<file path="config.mk">
export PLATFORM = asap7
export DESIGN_NAME = bus_port_fifo
export DESIGN_NICKNAME = d
export VERILOG_FILES = /design/src/rtl/bus_port_fifo.sv
export SDC_FILE = /design/constraint.sdc
export NUM_CORES = 1
export LEC_CHECK = 0
export BUFFER_PORTS_ARGS = -buffer_cell BUFx3_ASAP7_75t_R
export CAP_MARGIN = 5
export CORE_ASPECT_RATIO = 0.9
export CORE_MARGIN = 2
export CORE_UTILIZATION = 48
export CORNER = BC
export CTS_BUF_LIST = BUFx8_ASAP7_75t_R
export DETAILED_ROUTE_END_ITERATION = 10
export PLACE_DENSITY = 0.79
export SYNTH_ARGS = -nofsm -noshare
export SYNTH_HDL_FRONTEND = slang
export SYNTH_SLANG_ARGS = --single-unit
export TNS_END_PERCENT = 50
</file>
<file path="constraint.sdc">
# times in ps, capacitances in fF
create_clock -name clk -period 520 [get_ports clk]
set_input_delay 26 -clock clk [delete_from_list [all_inputs] [get_ports clk]]
set_output_delay 26 -clock clk [all_outputs]
set_load 1 [all_outputs]
</file>
<file path="src/rtl/bus_port_fifo.sv">
// Bus endpoint: a TX FIFO feeding the bus arbiter and an RX FIFO filtered by destination ID.
// Both queues are first-word-fall-through, and their storage is cleared by reset.
module bus_port_fifo #(
   parameter int          pckg_sz   = 16,
   parameter int          depth     = 8,
   parameter logic [7:0]  id        = 8'd0,
   parameter logic [7:0]  broadcast = {8{1'b1}}
) (
   input  logic                   clk,
   input  logic                   reset,
   input  logic                   wr_en,
   input  logic [pckg_sz-1:0]     wr_data,
   output logic                   tx_full,
   output logic [$clog2(depth):0] tx_count,
   output logic                   pndng,
   output logic [pckg_sz-1:0]     D_pop,
   input  logic                   pop,
   input  logic                   push,
   input  logic [pckg_sz-1:0]     D_push,
   input  logic                   rd_en,
   output logic [pckg_sz-1:0]     rd_data,
   output logic                   rx_valid,
   output logic [$clog2(depth):0] rx_count,
   output logic [3:0]             err_flags
);

   localparam int ptr_w = $clog2(depth);
   localparam int cnt_w = ptr_w + 1;
   localparam logic [cnt_w-1:0] full_cnt = cnt_w'(depth);
   localparam logic [ptr_w-1:0] ptr_one  = ptr_w'(1);
   localparam logic [cnt_w-1:0] cnt_one  = cnt_w'(1);

   logic [pckg_sz-1:0] tx_mem_reg [depth];
   logic [pckg_sz-1:0] rx_mem_reg [depth];
   logic [ptr_w-1:0]   tx_rd_ptr_reg, tx_wr_ptr_reg, rx_rd_ptr_reg, rx_wr_ptr_reg;
   logic [cnt_w-1:0]   tx_count_reg, tx_count_next, rx_count_reg, rx_count_next;
   logic [3:0]         err_reg, err_next;

   logic tx_empty, tx_is_full, tx_do_pop, tx_do_wr;
   logic rx_empty, rx_is_full, rx_do_rd, rx_do_wr;
   logic dest_match, rx_accept;

   assign tx_empty   = (tx_count_reg == '0);
   assign tx_is_full = (tx_count_reg == full_cnt);
   assign rx_empty   = (rx_count_reg == '0);
   assign rx_is_full = (rx_count_reg == full_cnt);

   // A pop frees the head slot in the same cycle, so a full FIFO still takes a concurrent write.
   assign tx_do_pop = pop & ~tx_empty;
   assign tx_do_wr  = wr_en & (~tx_is_full | tx_do_pop);

   assign dest_match = (D_push[pckg_sz-1 -: 8] == id) || (D_push[pckg_sz-1 -: 8] == broadcast);
   assign rx_accept  = push & dest_match;
   assign rx_do_rd   = rd_en & ~rx_empty;
   assign rx_do_wr   = rx_accept & (~rx_is_full | rx_do_rd);

   always_comb begin
      tx_count_next = tx_count_reg;
      case ({tx_do_wr, tx_do_pop})
         2'b10:   tx_count_next = tx_count_reg + cnt_one;
         2'b01:   tx_count_next = tx_count_reg - cnt_one;
         default: tx_count_next = tx_count_reg;
      endcase
      rx_count_next = rx_count_reg;
      case ({rx_do_wr, rx_do_rd})
         2'b10:   rx_count_next = rx_count_reg + cnt_one;
         2'b01:   rx_count_next = rx_count_reg - cnt_one;
         default: rx_count_next = rx_count_reg;
      endcase
      err_next = err_reg | {push & ~dest_match,
                            rx_accept & rx_is_full & ~rd_en,
                            pop & tx_empty,
                            wr_en & tx_is_full & ~pop};
   end

   always_ff @(posedge clk or posedge reset) begin
      if (reset) begin
         for (int i = 0; i < depth; i++) begin
            tx_mem_reg[i] <= '0;
            rx_mem_reg[i] <= '0;
         end
         tx_rd_ptr_reg <= '0;
         tx_wr_ptr_reg <= '0;
         rx_rd_ptr_reg <= '0;
         rx_wr_ptr_reg <= '0;
         tx_count_reg  <= '0;
         rx_count_reg  <= '0;
         err_reg       <= '0;
      end else begin
         if (tx_do_wr) begin
            tx_mem_reg[tx_wr_ptr_reg] <= wr_data;
            tx_wr_ptr_reg <= tx_wr_ptr_reg + ptr_one;
         end
         if (tx_do_pop)
            tx_rd_ptr_reg <= tx_rd_ptr_reg + ptr_one;
         if (rx_do_wr) begin
            rx_mem_reg[rx_wr_ptr_reg] <= D_push;
            rx_wr_ptr_reg <= rx_wr_ptr_reg + ptr_one;
         end
         if (rx_do_rd)
            rx_rd_ptr_reg <= rx_rd_ptr_reg + ptr_one;
         tx_count_reg <= tx_count_next;
         rx_count_reg <= rx_count_next;
         err_reg      <= err_next;
      end
   end

   // Outputs depend only on registered state; the power-of-two depth makes pointer wrap free.
   assign tx_full   = tx_is_full;
   assign tx_count  = tx_count_reg;
   assign pndng     = ~tx_empty;
   assign D_pop     = tx_mem_reg[tx_rd_ptr_reg];
   assign rd_data   = rx_mem_reg[rx_rd_ptr_reg];
   assign rx_valid  = ~rx_empty;
   assign rx_count  = rx_count_reg;
   assign err_flags = err_reg;

endmodule

</file>
==> impl_metrics.csv <==
group,metric,value,unit
status,outcome,"finished, final reports clean",
detailed_routing,dr.first_iter.drc_count,349,
clock_network,cts_buffer_depth,3,
synth,total_number_of_yosys_warnings,1,
critical_path,reg2reg_slack,228,ps
floorplanning,placement_rows,73,
critical_path,worst-endpoint-required,494,ps
critical_path,path_depth,6,
global_route,grt-ovfl-total,0,
clock_network,clock-sinks,280,
layout,antenna-diode-count,0,
detailed_routing,ant_nets,0,
global_route,global_route.usage.total,0.0829,
critical_path,critical_path_peak_fanout,63,
sta,setup_ws,146,ps
placed_design,numPortBuffers,84,
global_route,number_of_global_route_vias_before_repair,13200,
sta,final_hold_viol_count,0,
sta,clock-skew-final,4.74,ps
worst_hold_path,min_path_type,"input port to async pin",
placed_design,routabilityCongestion,0.577,
sta,max_freq,2670,MHz
sta,finalSetupViolCount,0,
synth,synth.avg_cell_area,0.149,um^2
sta,fin_tns_setup,0,ps
detailed_routing,avgViaCountPerCell,7.36,
critical_path,timing.critical_path.max_delay_family,"flip-flops",
sta,worst-slew-pin-transition,269,ps
critical_path,cp_capture_type,"output port",
synth,synth_area,213,um^2
sta,final_max_slew_viol_count,0,
detailed_routing,final_wirelength,4350,um
critical_path,crit_slowest_cell,"DFFASRHQNx1_ASAP7_75t_R",
clock_network,worstSkewPairLatency,63,ps
power_and_ir_drop,cell_area_power_density,15100,nW/um^2
layout,layout_common_cells,"NAND2x1_ASAP7_75t_R (293), DFFASRHQNx1_ASAP7_75t_R (280), TIEHIx1_ASAP7_75t_R (280)",
global_route,largest_net_degree_at_the_start_of_global_routing,92,
detailed_routing,dr.pass1.iters,4,
critical_path,timing.setup.critical_path_class,"flop to output port",
placed_design,detailed_place_hpwl,2850,um
sta,rsz0062_at_grt,"no",
floorplanning,initial_cell_density_of_the_core,0.488,
critical_path,reg2reg_depth,5,
synth,synth_sequential_area_ratio,0.499,
sta,crit_path_time_final,374,ps
detailed_routing,dr_total_vias,14500,
layout,drive_gt1_frac,0.333,
power_and_ir_drop,power_leakage,133,nW
floorplanning,die_x,26.2,um
floorplanning,chipHeight,24.0,um
placed_design,place_inst,1851,
synth,synth_area_leader_cell,"DFFASRHQNx1_ASAP7_75t_R",
power_and_ir_drop,max-vdd-ir-drop,7.59,mV
floorplanning,area_of_the_die,627,um^2
clock_network,cts.reportedPaths.clkPinSlew,11,ps
layout,flow.area_growth_from_synthesis,14.4,%
floorplanning,top_level_ports,85,
layout,final_net_count,1844,
synth,synth.distinct_cells,34,
sta,maxSlewHeadroom,0.160,
synth,synth-seq-cells,280,
layout,leading_cell_type_in_the_layout_fill_and_taps_excluded,"NAND2x1_ASAP7_75t_R",
critical_path,cp_data_arrival_time,348,ps
critical_path,cp_num_buf_inv,2,
critical_path,crit_path_cell_trace,"BUFx3 > NAND2x1 > OA211x2 > OR3x1 > OA21x2 > BUFx3",
synth,synth_area_leaders,"DFFASRHQNx1_ASAP7_75t_R (50%), NAND2x1_ASAP7_75t_R (12%), OA21x2_ASAP7_75t_R (11%), OA211x2_ASAP7_75t_R (5.3%), AOI21x1_ASAP7_75t_R (3.7%)",
clock_network,cts_htree_levels,2,
detailed_routing,avgRoutedWirePerCell,2.21,um
critical_path,cp_common_cell,"BUFx3_ASAP7_75t_R",
clock_network,postCtsResizedCells,0,
sta,final.period_utilization,0.719,
placed_design,place_worst_setup_slack,229,ps
synth,netlist.area_leader.share,0.499,
critical_path,start_kind,"flop",
flow_run,max-cap-violations,0,
critical_path,timing.critical_path.slowest_cell_delay,88,ps
clock_network,clk_root_buffer_cell,"BUFx8_ASAP7_75t_R",
synth,syn-instance-count,1422,
detailed_routing,drc,0,
layout,layout.cells.non_filler,1971,
global_route,grt_first_pass_wirelength,6940,um
floorplanning,placeableCoreArea,435,um^2
clock_network,cts_tree,"built",
clock_network,numCtsBuffers,34,
[final timing paths]
check | start | end
max in group asynchronous | reset | rx_mem_reg[120]
hold / removal | reset | tx_mem_reg[96]
hold reg to reg | err_flags[2] | err_flags[2]
min in group clk | rd_en | rx_count[3]
setup / recovery | rx_rd_ptr_reg[0] | rd_data[11]
setup reg to reg | tx_count[1] | tx_mem_reg[29]
[synth_stat cells, drive strengths merged]
cell,n
BUF,94
FA,2
OR3,46
AO221,1
INV,127
OA211,96
OA31,1
TIEHI,1
AND2,7
DFFASRHQN,280
AO22,1
NAND3,2
OA22,1
OA21,225
OR2,35
AO31,1
AOI21,67
OR4,13
AND3,7
NAND2,293
XNOR2,13
AND4,4
OAI22,1
OR5,2
AOI211,3
OAI21,34
NOR2,14
AO21,43
AO211,8
[timing repair]
item,in CTS,in global routing
setup endpoints to repair,0,0
setup buffers,0,0
hold buffers,62,1
hold endpoints to repair,272,1
[metal layers]
metal,up-vias,track usage,wire [um],part of all wire
M7,-,0,0,0
M6,0,0,0,0
M5,0,0.0211,142,0.033
M4,127,0.0183,458,0.11
M3,903,0.167,2170,0.50
M2,8242,0.200,1580,0.36
M1,5234,-,-,-
[power breakdown]
group,leakage [nW],switching [mW],internal [mW],total (mW)
combinational,90.7,0.761,0.963,1.72
sequential,35.5,0.209,1.08,1.29
clock,6.68,0.293,0.364,0.657
total,133,1.26,2.41,3.67
[cell type report]
class | count | area, um^2
Timing Repair Buffer | 161 | 13.3
Inverter | 127 | 5.61
Clock buffer | 41 | 7.17
Tap cell | 146 | 4.26
Multi-Input combinational cell | 920 | 93.5
Fill cell | 2128 | 192
Clock inverter | 16 | 0.860
Tie cell | 280 | 12.2
Sequential cell | 280 | 106
[per-stage QoR]
stage	power, mW	utilization	hold slack [ps]	instance area, um^2
3_3_place_gp	2.99	0.529	38.6	230
3_5_place_dp	3.01	0.529	38.7	230
4_1_cts	3.67	0.558	4.47	243
6_report	3.67	0.558	8.88	243
5_1_grt	3.79	0.558	5.70	243
2_1_floorplan	2.71	-	28.9	225
[worst reg2reg max path, stage delays in order (launching register included)]
cell and delay, ps:
DFFASRHQNx1_ASAP7_75t_R 61, AND3x1_ASAP7_75t_R 26, AO31x2_ASAP7_75t_R 26, OR4x1_ASAP7_75t_R 101, NAND2x1_ASAP7_75t_R 46, OA21x2_ASAP7_75t_R 20
[kinds of logic (layout without fill, tap and decap cells)]
family / after synthesis / count (layout) / share of synthesized area
other: 1 / 280 / 0.000206
flip-flops: 280 / 280 / 0.499
XOR/XNOR: 13 / 13 / 0.00981
buffers and inverters: 221 / 345 / 0.0607
adder cells (fa/ha/maj): 2 / 2 / 0.00192
AO/OA/AOI/OAI: 482 / 482 / 0.250
AND/OR/NAND/NOR: 423 / 423 / 0.178
Power figures use the tool's default switching activity.
